==> src/rtl/moore_fsm.sv <==
// -----------------------------------------------------------------------------
// moore_fsm
//   Moore-type serial detector for the bit pattern "101" on din.  The detect
//   flag y is a registered decode of the next state, so it always equals
//   (present state == S3) and has no combinational path from din.  A
//   saturating counter records how many times the detect state was entered.
//
// Parameters
//   OVERLAP : 1 = the trailing "1" of a match may start the next pattern,
//             0 = matches never share bits.
//   CNT_W   : width of match_cnt.
//
// Ports
//   clk       in   system clock, rising edge active
//   rst       in   asynchronous reset, active low
//   din       in   serial data bit, sampled on the rising edge of clk
//   y         out  detect flag, high while in S3
//   PS_out    out  present-state register (S0=00, S1=01, S2=10, S3=11)
//   match_cnt out  number of S3 entries since reset, saturating at all-ones
// -----------------------------------------------------------------------------
module moore_fsm #(
    parameter int OVERLAP = 1,
    parameter int CNT_W   = 8
) (
    input  logic             clk,
    input  logic             rst,
    input  logic             din,
    output logic             y,
    output logic [1:0]       PS_out,
    output logic [CNT_W-1:0] match_cnt
);

    typedef enum logic [1:0] {
        S0 = 2'b00,  // idle, no prefix seen
        S1 = 2'b01,  // "1" seen
        S2 = 2'b10,  // "10" seen
        S3 = 2'b11   // "101" seen, detect
    } state_t;

    state_t ps;
    state_t ns;

    function automatic logic [CNT_W-1:0] sat_inc(input logic [CNT_W-1:0] c);
        return (&c) ? c : c + CNT_W'(1);
    endfunction

    // Next-state decode.  if/else (not ?:) so an unknown din falls to the
    // else branch and keeps the state register free of X in simulation.
    always_comb begin
        ns = S0;
        case (ps)
            S0: begin
                if (din) ns = S1;
                else     ns = S0;
            end
            S1: begin
                if (din) ns = S1;
                else     ns = S2;
            end
            S2: begin
                if (din) ns = S3;
                else     ns = S0;
            end
            S3: begin
                if (din)              ns = S1;
                else if (OVERLAP != 0) ns = S2;  // reuse the trailing "1"
                else                  ns = S0;
            end
            default: ns = S0;
        endcase
    end

    // y is registered from ns, which keeps it identical to (ps == S3).
    always_ff @(posedge clk or negedge rst) begin
        if (!rst) begin
            ps        <= S0;
            y         <= 1'b0;
            match_cnt <= '0;
        end else begin
            ps <= ns;
            y  <= (ns == S3);
            if (ns == S3) begin
                match_cnt <= sat_inc(match_cnt);
            end
        end
    end

    assign PS_out = ps;

endmodule

==> config.mk <==
export PLATFORM = asap7
export DESIGN_NAME = moore_fsm
export DESIGN_NICKNAME = d
export VERILOG_FILES = /design/src/rtl/moore_fsm.sv
export SDC_FILE = /design/constraint.sdc
export NUM_CORES = 1
export LEC_CHECK = 0
export BUFFER_PORTS_ARGS = -buffer_cell BUFx2_ASAP7_75t_R
export CORE_AREA = 0.8 0.8 4.9 5.1
export CORNER = TC
export CTS_BUF_LIST = BUFx4_ASAP7_75t_R
export CTS_CLUSTER_DIAMETER = 20
export DETAILED_ROUTE_END_ITERATION = 10
export DIE_AREA = 0 0 5.7 5.9
export HOLD_SLACK_MARGIN = 12.0
export PLACE_DENSITY = 0.71
export SYNTH_ARGS = -nofsm -noshare
export SYNTH_HDL_FRONTEND = slang
export SYNTH_SLANG_ARGS = --single-unit
==> constraint.sdc <==
# times in ps, capacitances in fF
create_clock -name clk -period 295 [get_ports clk]
set_clock_uncertainty 10 [all_clocks]
set_input_delay 29.5 -clock clk [delete_from_list [all_inputs] [get_ports clk]]
set_output_delay 29.5 -clock clk [all_outputs]
set_load 0.5 [all_outputs]
; Yosys cells after proc, flatten, opt, wreduce, memory -nomap -nowiden
; Index checks and enable logic that the tools add are counted.
[word_totals]
input_bits = 3
n_memories = 0
output_inout_bits = 11
latch_bits = 0
reg_bits = 11
ramBits = 0
word_cells = 17
romBits = 0
[classes]
reduce_logical = 4
add_sub_neg = 1
mux = 4
n_shift = 0
div_mod_pow = 0
magnitude_cmp = 0
bitwise_logic = 1
n_eq_ne = 4
mul = 0
[ops]
columns = op, count
row1 = $add A8 B1 Y8 const B, 1
row2 = $reduce_and A8 Y1, 1
row3 = $eq A2 B2 Y1 const B, 3
row4 = $pmux W2 S3, 1
row5 = $mux W2, 2
row6 = $eq A2 B1 Y1 const B, 1
row7 = $logic_not A2 Y1, 1
row8 = $reduce_and A2 Y1, 1
row9 = $reduce_or A2 Y1, 1
row10 = $mux W1, 1
row11 = $not A1 Y1, 1

; Longest topological paths before layout
; Gate-level depths: netlist of run 1.
[logic_depth]
word_depth = 5
mapped_depth = 5
ltp_nobuf = 5

; Worst setup path before layout of run 1
; OpenSTA, ideal clock, no wires.
[synth_timing]
path_kind = reg-to-reg
from = register match_cnt[3]
to = register match_cnt[5]
stages_incl_launch_ff = 5
setup_slack_ps = 49.9
t_arrival_ps = 210.6
t_required_ps = 260.5
synth_period_minus_slack_ps = 245.1
setup_time_ps = 24.5
path_buffers = 0
cell_sequence = DFFASRHQNx1 OR4x1 OR3x2 OR3x1 XNOR2x1
[synth_between]
elab_chain_cells = 3
word_cells_on_any_way = 4
cone_classes = add/sub (1) / bitwise (1) / reduce/logical (2)
[synth_lines]
columns = item, line_no
row1 = from (decl), 30  ; output logic [CNT_W-1:0] match_cnt
row2 = from (signal assigned), 83  ; match_cnt <= sat_inc(match_cnt);
row3 = "parallel branches: the longest is 3 deep, another holds $add A8 B1 Y8", -
; Parallel ways; which one is timed is not known.
; A chain may end at the register's enable or synchronous reset.

; Final worst setup path of run 1
; Ends and elaborated chain as after synthesis.

==> run metrics, run 1 <==
total power=0.000165 W; RD Place Congestion=0.501; row count=15; synthesis-to-finish area growth=41.0%; Die Y=5.90 microns; later-pin clock latency in the skew report=48 ps; vias in the first global route=547; Worst EP required=315 ps; critical path class=flip-flop to flip-flop; # setup viols final=0; largest net degree at the start of global routing=12; max-slew violations=0; DR WL/cell=1.08 microns; Async SR Flop Fraction=1.00; Fmax=3990 MHz; count leader, synth=INVx1; Tightest Pin Transition=56.7 ps; Crit-path slowest cell=DFFASRHQNx1; Startpoint Class=flip-flop; Slew headroom=0.823; total negative slack=0 ps; CORE AREA=16.4 sq um; CTS tree=done; Detailed Route Iter0 Violations=8; status=finished, final reports clean; final hold slack=18.3 ps; drt drc=0; Initial Utilization=0.461; GRT Util Overall=0.0548; critical path fanouts, max=5; Worst setup EP type=flip-flop; Clock transition at path regs=16 ps; PortBufs=13; RSZ-0062 raised after global routing=false; antenna viol nets, final=0; Fin. Hold Viols=0; clk buf depth=2; DP Wirelength=98.2 microns; count of cell types in the netlist=16; CTS buffer count=3; Largest stage delay, worst path=73 ps; Max Cap Viol=0; Sink Count=11; cell taking the most area after synthesis=DFFASRHQNx1; Final #Nets=89; worst path bufs/invs=0; ant diodes=0; cell family with most CP delay=simple AND/OR/NAND/NOR gates; pre-CTS setup slack=42.1 ps; Yosys reg bits=11; H-Tree Depth=1; Flop pwr share=0.423; via/cell ratio=4.56; P_int=0.000113 W; share of layout cells above drive strength 1=0.376; via count=524; syn_area_per_cell=0.146 sq um; synth top area cells=DFFASRHQNx1 (55%), INVx1 (6.9%), OAI21x1 (4.6%); Routed Wire Length=124 microns; Ports=14; Syn Inst Count=52; Switching Fraction=0.317; Yosys top cell area share=0.551; Final period util=0.849; Final min period=250 ps; Synth warnings=1; Peak VDD IR=4.10 mV; Clock Root Buffer=BUFx4; die area=33.6 sq um; Data arrival, critical path=270 ps; Post-synth top cells=INVx1 (12), DFFASRHQNx1 (11), OR3x1 (4); gr ovfl total=0; final worst setup slack=44.5 ps; global-route wire length before repair=235 microns; Gate power share=0.342; pwr dens=15500 nW/um^2; Initial DRT Pass Iterations=4; die extent in x=5.70 microns; Syn Std Cell Area=7.57 sq um; worst path cell trace=OR4x1 > OR3x2 > OR3x1 > XNOR2x1; worst hold-check path type=input port to async pin; Psw=0.0000523 W; Synth Flop Type=DFFASRHQNx1; Clk network pwr share=0.235; LEAKAGE=7.08 nW; sequential area share after synthesis=0.551
## cell usage in the layout, fill, tap and decap left out, types with 2 or more instances in the layout
master and count:
NOR2x1 2, TIEHIx1 11, OR3x1 4, OAI21x1 3, BUFx2 19, OA21x2 3
DFFASRHQNx1 11, OR2x2 3, NAND2x1 3, AND2x2 2, INVx1 12, BUFx4 4
OR4x1 3
## cell type report
cell class / count / area, sq um
clock buffer: 4 / 0.408
fill: 98 / 5.73
inverter: 12 / 0.525
multi-input combinational: 28 / 2.83
sequential: 11 / 4.17
tap: 30 / 0.875
tie: 11 / 0.481
timing repair buffer: 19 / 1.39
## power by group through the flow
stage | Clock (W) | Sequential (W) | Combinational [W]
2_1_floorplan | 0 | 0.0000690 | 0.0000389
4_1_cts | 0.0000389 | 0.0000700 | 0.0000572
3_5_place_dp | 0 | 0.0000710 | 0.0000556
3_3_place_gp | 0 | 0.0000706 | 0.0000552
5_1_grt | 0.0000410 | 0.0000713 | 0.0000607
6_report | 0.0000388 | 0.0000698 | 0.0000564
## kinds of logic (layout without fill, tap and decap cells)
group                     count (synthesis)  in the layout  share of synthesized area
xor gates and xnor gates                  1              1                     0.0231
and+or+nand+nor                          19             19                      0.237
buffers and inverters                    12             35                     0.0694
DFF                                      11             11                      0.551
other                                     1             11                    0.00578
AOI/OAI and AO/OA                         8              8                      0.114
## layer usage
metal  routed length (microns)  GRT usage  vias to the layer above
M1                           -          -                      215
M2                          51      0.112                      280
M3                          62      0.113                       22
M4                           6     0.0271                        7
M5                           3     0.0158                        0
M6                           0          0                        0
M7                           0          0                        -
## state kept, by name, indices dropped and copies added (netlist names)
signal	cells
match_cnt	8
y	1
PS_out	2
## path summary, 6_finish.rpt
kind                                     startpoint                       end  slack, ps  cells past startpoint
setup reg to reg           match_cnt[3]$_DFFE_PN0P_  match_cnt[5]$_DFFE_PN0P_         45                      4
hold / removal                                  rst  match_cnt[5]$_DFFE_PN0P_         18                      4
max in group asynchronous                       rst  match_cnt[4]$_DFFE_PN0P_        242                      4
hold reg to reg                 PS_out[0]$_DFF_PN0_       PS_out[1]$_DFF_PN0_         51                      1
min in group clk                                din       PS_out[0]$_DFF_PN0_         30                      4
setup / recovery           match_cnt[3]$_DFFE_PN0P_  match_cnt[5]$_DFFE_PN0P_         45                      4
## tightest hold or removal path: cells and delay by family
| family | cells | cell delay (ps) |
|---|---|---|
| buffers and inverters | 4 | 77 |
## stage by stage
step	area, sq um	util	std cells
6_report	10.7	0.651	115
5_1_grt	10.7	0.651	115
4_1_cts	10.7	0.651	115
3_5_place_dp	9.83	0.599	105
3_3_place_gp	9.83	0.599	105
2_1_floorplan	8.00	-	62
## repair_timing
item | CTS | global route
hold endpoints to repair | 13 | 0
setup buffers | 0 | 0
hold buffers | 6 | 0
resized for setup | 0 | 0
(Power assumes the default switching activity.)
==> inputs of run 2 (changes only) <==
- clock period: 295 -> 260 ps (I/O delays scaled with it)
==> run 2 against run 1 <==
Design area rose by 0.82%. Highest routed layer unchanged. Final cell count rose by 0.87%. Global-route usage fell by 0.36 points.
==> run metrics, run 2 (synthesized netlist as in run 1, its figures left out) <==
status=finished, final reports clean; DP Wirelength=98.8 microns (+0.61%); ant diodes=0 (unchanged); FF-to-FF path depth=4 (unchanged); M4 Resource Use GR=0.0222 (-0.00493); synthesis-to-finish area growth=42.2%; Largest register FFs=8 (unchanged); Clock transition at path regs=16 ps (about the same); fin area=10.8 sq um (+0.82%); Largest stage delay, worst path=71 ps (-2 ps); Routed Wire Length=123 microns (-0.81%); commonest non-fill, non-tap cell in the layout=BUFx2; antenna viol nets, final=0 (unchanged); max-slew violations=0 (unchanged); final hold slack=13.3 ps (-5.04 ps); GRT M2 Usage=0.111 (-0.000742); # setup viols final=0 (unchanged); post-placement cell area=9.91 sq um (+0.89%); Worst setup EP type=flip-flop; H-Tree Depth=1 (unchanged); r2r startpoint=match_cnt[2]$_DFFE_PN0P_; Worst EP required=281 ps (-34 ps); critical path fanouts, max=5 (unchanged); FF-to-FF End=match_cnt[5]$_DFFE_PN0P_; M3 Use GR=0.0937 (-0.0197); Final #Nets=90 (+1.1%); Clock Root Buffer=BUFx4; DR WL/cell=1.06 microns (-1.7%); Slew headroom=0.824 (about the same); worst path bufs/invs=0 (unchanged); CTS tree=done; total setup buffers inserted after CTS=0 (unchanged); Initial DRT Pass Iterations=2 (-2); Die Y=5.90 microns (unchanged); Crit-path slowest cell=DFFASRHQNx1; largest net degree at the start of global routing=12 (unchanged); global-route wire length before repair=221 microns (-6.0%); Final period util=0.948 (+0.0994); worst hold-check path type=input port to async pin; die area=33.6 sq um (unchanged); Startpoint Class=flip-flop; most frequent cells in the layout=BUFx2 (19), INVx1 (12), DFFASRHQNx1 (11), TIEHIx1 (11); RD Place Congestion=0.509 (+1.6%); GRT Util Overall=0.0512 (-0.00359); final worst setup slack=13.4 ps (-31.1 ps); Crit. Startpoint=match_cnt[2]$_DFFE_PN0P_; Fmax=4060 MHz (+1.6%); Data arrival, critical path=268 ps (-2 ps); via count=564 (+7.6%); Worst path depth=4 (unchanged); via/cell ratio=4.86 (+6.7%); cell family with most CP delay=simple AND/OR/NAND/NOR gates; Detailed Route Iter0 Violations=1 (-7); CTS buffer count=3 (unchanged); Initial Utilization=0.461 (unchanged); RSZ-0062 raised after global routing=false; worst path cell trace=OR4x1 > OR3x2 > OR3x1 > XNOR2x1; total negative slack=0 ps (unchanged); drt drc=0 (unchanged); fill count=98 (unchanged); Max Cap Viol=0 (unchanged); final core utilization=0.656 (+0.00533); Tightest Pin Transition=56.5 ps (-0.179 ps); Fin. Hold Viols=0 (unchanged); GRT busiest layer=M2; gr ovfl total=0 (unchanged); critical path class=flip-flop to flip-flop; later-pin clock latency in the skew report=48 ps (about the same); pwr dens=17700 nW/um^2 (+15%); LEAKAGE=7.20 nW (+1.7%); most flop-heavy register=match_cnt; Ports=14 (unchanged); CORE AREA=16.4 sq um (unchanged); Peak VDD IR=4.94 mV (+20%); Sink Count=11 (unchanged); share of layout cells above drive strength 1=0.384 (+0.00725); vias in the first global route=546 (-0.18%); row count=15 (unchanged); register-to-register setup slack=13 ps (-31 ps); Final min period=247 ps (-3.87 ps); CP Capture Point=match_cnt[5]$_DFFE_PN0P_; PortBufs=13 (unchanged); pre-CTS setup slack=9.54 ps (-32.5 ps); die extent in x=5.70 microns (unchanged); clk buf depth=2 (unchanged)
run 2: cell count changes in the layout (fill, tap and decap cells not counted):
cell / change
BUFx3: +1
run 2: repair_timing:
item	CTS	global route
hold buffers	6	0
gates resized for setup	0	0
hold endpoints to repair	13	0
run 2: stage by stage:
| step | total power [W] | cells |
|---|---|---|
| after floorplan | 0.000122 | 62 |
| after global placement | 0.000146 | 106 |
| after detailed placement | 0.000147 | 106 |
| after CTS | 0.000192 | 116 |
| after global routing | 0.000199 | 116 |
| final | 0.000191 | 116 |
run 2: layout make-up:
cell class / instances / area, sq um / share of cell area
clock buffer: 4 / 0.408 / 0.0379
inverter: 12 / 0.525 / 0.0488
timing repair buffer: 20 / 1.47 / 0.137
multi-input combinational: 28 / 2.83 / 0.263
tap: 30 / 0.875 / 0.0813
sequential: 11 / 4.17 / 0.388
tie: 11 / 0.481 / 0.0447
run 2: worst min-delay path by stage:
stage | startpoint | to | slack [ps]
after floorplan | rst | PS_out[0]$_DFF_PN0_ | -5
after global placement | rst | match_cnt[6]$_DFFE_PN0P_ | 20
after detailed placement | rst | match_cnt[7]$_DFFE_PN0P_ | 20
after CTS | rst | match_cnt[7]$_DFFE_PN0P_ | 14
after global routing | rst | match_cnt[7]$_DFFE_PN0P_ | 16
final | rst | match_cnt[7]$_DFFE_PN0P_ | 13
run 2: where the power goes:
group	switching, W	internal (W)	leakage (nW)
logic	0.0000306	0.0000384	4.70
registers	0.0000129	0.0000645	2.03
clock network	0.0000171	0.0000274	0.477
run 2: tightest hold or removal path, stage by stage:
cell and delay, ps:
BUFx2 13, BUFx2 15, BUFx2 15, BUFx2 32
run 2: per-layer routing:
layer / wire length, microns / vias up
M1: - / 217
M2: 50 / 303
M3: 57 / 35
M4: 10 / 9
M5: 5 / 0
M6: 0 / 0
M7: 0 / -
==> inputs of run 3 (changes only) <==
- ABC_AREA: unset -> 1
- CAP_MARGIN: unset -> 20
- CORE_AREA: 0.8 0.8 4.9 5.1 -> unset
- CORE_MARGIN: unset -> 0.75
- CORE_UTILIZATION: unset -> 56
- DIE_AREA: 0 0 5.7 5.9 -> unset
- PLACE_DENSITY: 0.71 -> 0.82
==> run 3 against run 2 <==
Highest routed layer unchanged. Combinational power grew 2%. Setup slack better by 24 ps. Power fell by 3.7%. Count of clock-buffer cells in the layout did not move. Sequential share of layout area down 4.7 points. Flip-flop and latch count did not move.
==> run metrics, run 3 <==
status=finished, final reports clean; Worst EP required=282 ps (about the same); Post-synth top cells=DFFASRHQNx1 (11), INVx1 (9), NOR2x1 (9), NAND2x1 (6), OAI21x1 (5); Largest stage delay, worst path=78 ps (+7 ps); Clk network pwr share=0.243 (+0.010); Final min period=223 ps (-24.0 ps); fill count=81 (-17%); Gate power share=0.382 (+0.021); antenna viol nets, final=0 (unchanged); cell total after placement=115 (+8.5%); critical path class=flip-flop to flip-flop; r2r startpoint=match_cnt[0]$_DFFE_PN0P_; Crit-path slowest cell=DFFASRHQNx1; FF-to-FF End=match_cnt[1]$_DFFE_PN0P_; count of cell types in the netlist=18 (+2); Ports=14 (unchanged); DP Wirelength=104 microns (+4.9%); Initial DRT Pass Iterations=2 (unchanged); Slew headroom=0.783 (-0.0408); worst path bufs/invs=0 (unchanged); Routed Wire Length=140 microns (+14%); sequential area share after synthesis=0.454 (-0.0971); final hold slack=12.7 ps (-0.622 ps); syn_area_per_cell=0.146 sq um (+0.19%); final core utilization=0.811 (+0.155); Worst setup EP type=flip-flop; largest net degree at the start of global routing=12 (unchanged); synth top area cells=DFFASRHQNx1 (45%), NOR2x1 (8.6%), OAI21x1 (6.3%); row count=14 (-1); synthesis-to-finish area growth=33.3%; via/cell ratio=4.98 (+2.3%); Die Y=5.55 microns (-5.9%); Psw=0.0000666 W (+9.9%); Switching Fraction=0.362 (+0.0447); Initial Utilization=0.608 (+0.147); die area=30.8 sq um (-8.4%); max layer used=M5; ant diodes=0 (unchanged); cell family with most CP delay=flip-flops; CTS tree=done; Fin. Hold Viols=0 (unchanged); Fmax=4490 MHz (+11%); RD Place Congestion=0.547 (+7.5%); Syn Std Cell Area=9.19 sq um (+21%); Data arrival, critical path=245 ps (-23 ps); Detailed Route Iter0 Violations=3 (+2); vias in the first global route=623 (+14%); worst path cell trace=NOR2x2 > NAND2x2 > OAI21x1 > OA21x2; max-slew violations=0 (unchanged); share of layout cells above drive strength 1=0.375 (-0.00872); Final #Nets=100 (+11%); GRT Util Overall=0.0784 (+0.0271); Synth warnings=1 (unchanged); M4 routed WL=15 microns (+50%); M2 wire length=51 microns (+2.0%); Tightest Pin Transition=69.5 ps (+13.1 ps); Flop pwr share=0.375 (-0.030); FF-to-FF path depth=4 (unchanged); RSZ-0062 raised after global routing=false; H-Tree Depth=1 (unchanged); count leader, synth=DFFASRHQNx1; die extent in x=5.55 microns (-2.6%); via count=617 (+9.4%); cell taking the most area after synthesis=DFFASRHQNx1; global-route wire length before repair=261 microns (+18%); Async SR Flop Fraction=1.00 (unchanged); P_int=0.000117 W (-10%); later-pin clock latency in the skew report=49 ps (about the same); Yosys top cell area share=0.454 (-0.0971); PortBufs=13 (unchanged); Syn Inst Count=63 (+21%); worst hold-check path type=input port to async pin; Largest register FFs=8 (unchanged); gr ovfl total=0 (unchanged); critical path fanouts, max=6 (+1); Final period util=0.856 (-0.0924); post-placement cell area=11.5 sq um (+16%); most frequent cells in the layout=BUFx2 (18), DFFASRHQNx1 (11), TIEHIx1 (11); post-route insts no fill=124 (+6.9%); pwr dens=15000 nW/um^2 (-15%); most flop-heavy register=match_cnt; Clock transition at path regs=17 ps (about the same); Yosys reg bits=11 (unchanged); Synth Flop Type=DFFASRHQNx1; fin area=12.2 sq um (+14%); Max Cap Viol=0 (unchanged); CTS buffer count=3 (unchanged); commonest non-fill, non-tap cell in the layout=BUFx2; LEAKAGE=8.08 nW (+12%); CORE AREA=15.1 sq um (-7.9%); Sink Count=11 (unchanged); Startpoint Class=flip-flop; # setup viols final=0 (unchanged); WL M3=61 microns (+7.0%); Resized cells post-CTS=0 (unchanged); Clock Root Buffer=BUFx4; total negative slack=0 ps (unchanged); DR WL/cell=1.13 microns (+6.5%); clk buf depth=2 (unchanged); Peak VDD IR=6.31 mV (+28%); register-to-register setup slack=37 ps (+24 ps); drt drc=0 (unchanged)
==> run 3: cell count changes after synthesis, sizes merged <==
cell	delta
OA21	-2
OR4	-3
XOR2	+3
NAND3	+2
NAND2	+5
AOI21	+2
OR3	-4
NOR2	+10
OR2	-3
XNOR2	-1
OAI21	+2
==> run 3: how the worst max path moves through the flow <==
stage                                        start                  endpoint  slack, ps  depth (start not counted)
final                     match_cnt[0]$_DFFE_PN0P_  match_cnt[1]$_DFFE_PN0P_         37                          4
after global routing      match_cnt[0]$_DFFE_PN0P_  match_cnt[3]$_DFFE_PN0P_         28                          5
after CTS                 match_cnt[0]$_DFFE_PN0P_  match_cnt[3]$_DFFE_PN0P_         38                          5
after detailed placement  match_cnt[0]$_DFFE_PN0P_  match_cnt[0]$_DFFE_PN0P_         32                          4
after global placement    match_cnt[0]$_DFFE_PN0P_  match_cnt[0]$_DFFE_PN0P_         35                          4
after floorplan           match_cnt[0]$_DFFE_PN0P_  match_cnt[0]$_DFFE_PN0P_         42                          4
==> run 3: worst reg2reg max path: stages (launching register included) <==
cell         delay (ps)
DFFASRHQNx1          78
NOR2x2               29
NAND2x2              17
OAI21x1              40
OA21x2               34
==> run 3: power by group through the flow <==
stage / clock network (W) / registers, W / logic [W]
2_1_floorplan: 0 / 0.0000690 / 0.0000531
3_3_place_gp: 0 / 0.0000699 / 0.0000687
3_5_place_dp: 0 / 0.0000701 / 0.0000692
4_1_cts: 0.0000447 / 0.0000691 / 0.0000708
5_1_grt: 0.0000467 / 0.0000700 / 0.0000752
6_report: 0.0000446 / 0.0000689 / 0.0000704
==> run 3: layout make-up <==
cell class | count | area [sq um] | area share
tap | 28 | 0.816 | 0.0667
multi-input combinational | 39 | 4.40 | 0.360
inverter | 12 | 0.569 | 0.0464
clock buffer | 4 | 0.408 | 0.0333
timing repair buffer | 19 | 1.40 | 0.114
sequential | 11 | 4.17 | 0.340
tie | 11 | 0.481 | 0.0393
==> run 3: cell families after synthesis <==
group           count (synthesis)  share of synthesized area
compound gates                 10                      0.122
xor+xnor                        3                     0.0540
buf+inv                        12                     0.0619
flops                          11                      0.454
other cells                     1                    0.00476
simple gates                   26                      0.303
==> run 3: what timing repair did <==
action	in CTS	in global routing
hold endpoints to repair	14	0
setup buffers	0	0
setup endpoints to repair	0	0
hold buffers	5	0
==> run 3: per-stage QoR <==
stage	total power, W	setup slack (ps)
after global placement	0.000139	35.4
after detailed placement	0.000139	32.2
after floorplan	0.000122	42.3
after CTS	0.000185	37.6
after global routing	0.000192	28.4
final	0.000184	37.4
==> run 3: layer usage <==
metal	global-route usage	vias to the layer above
M1	-	244
M2	0.157	323
M3	0.132	35
M4	0.0430	15
M5	0.0635	0
M6	0	0
M7	0	-
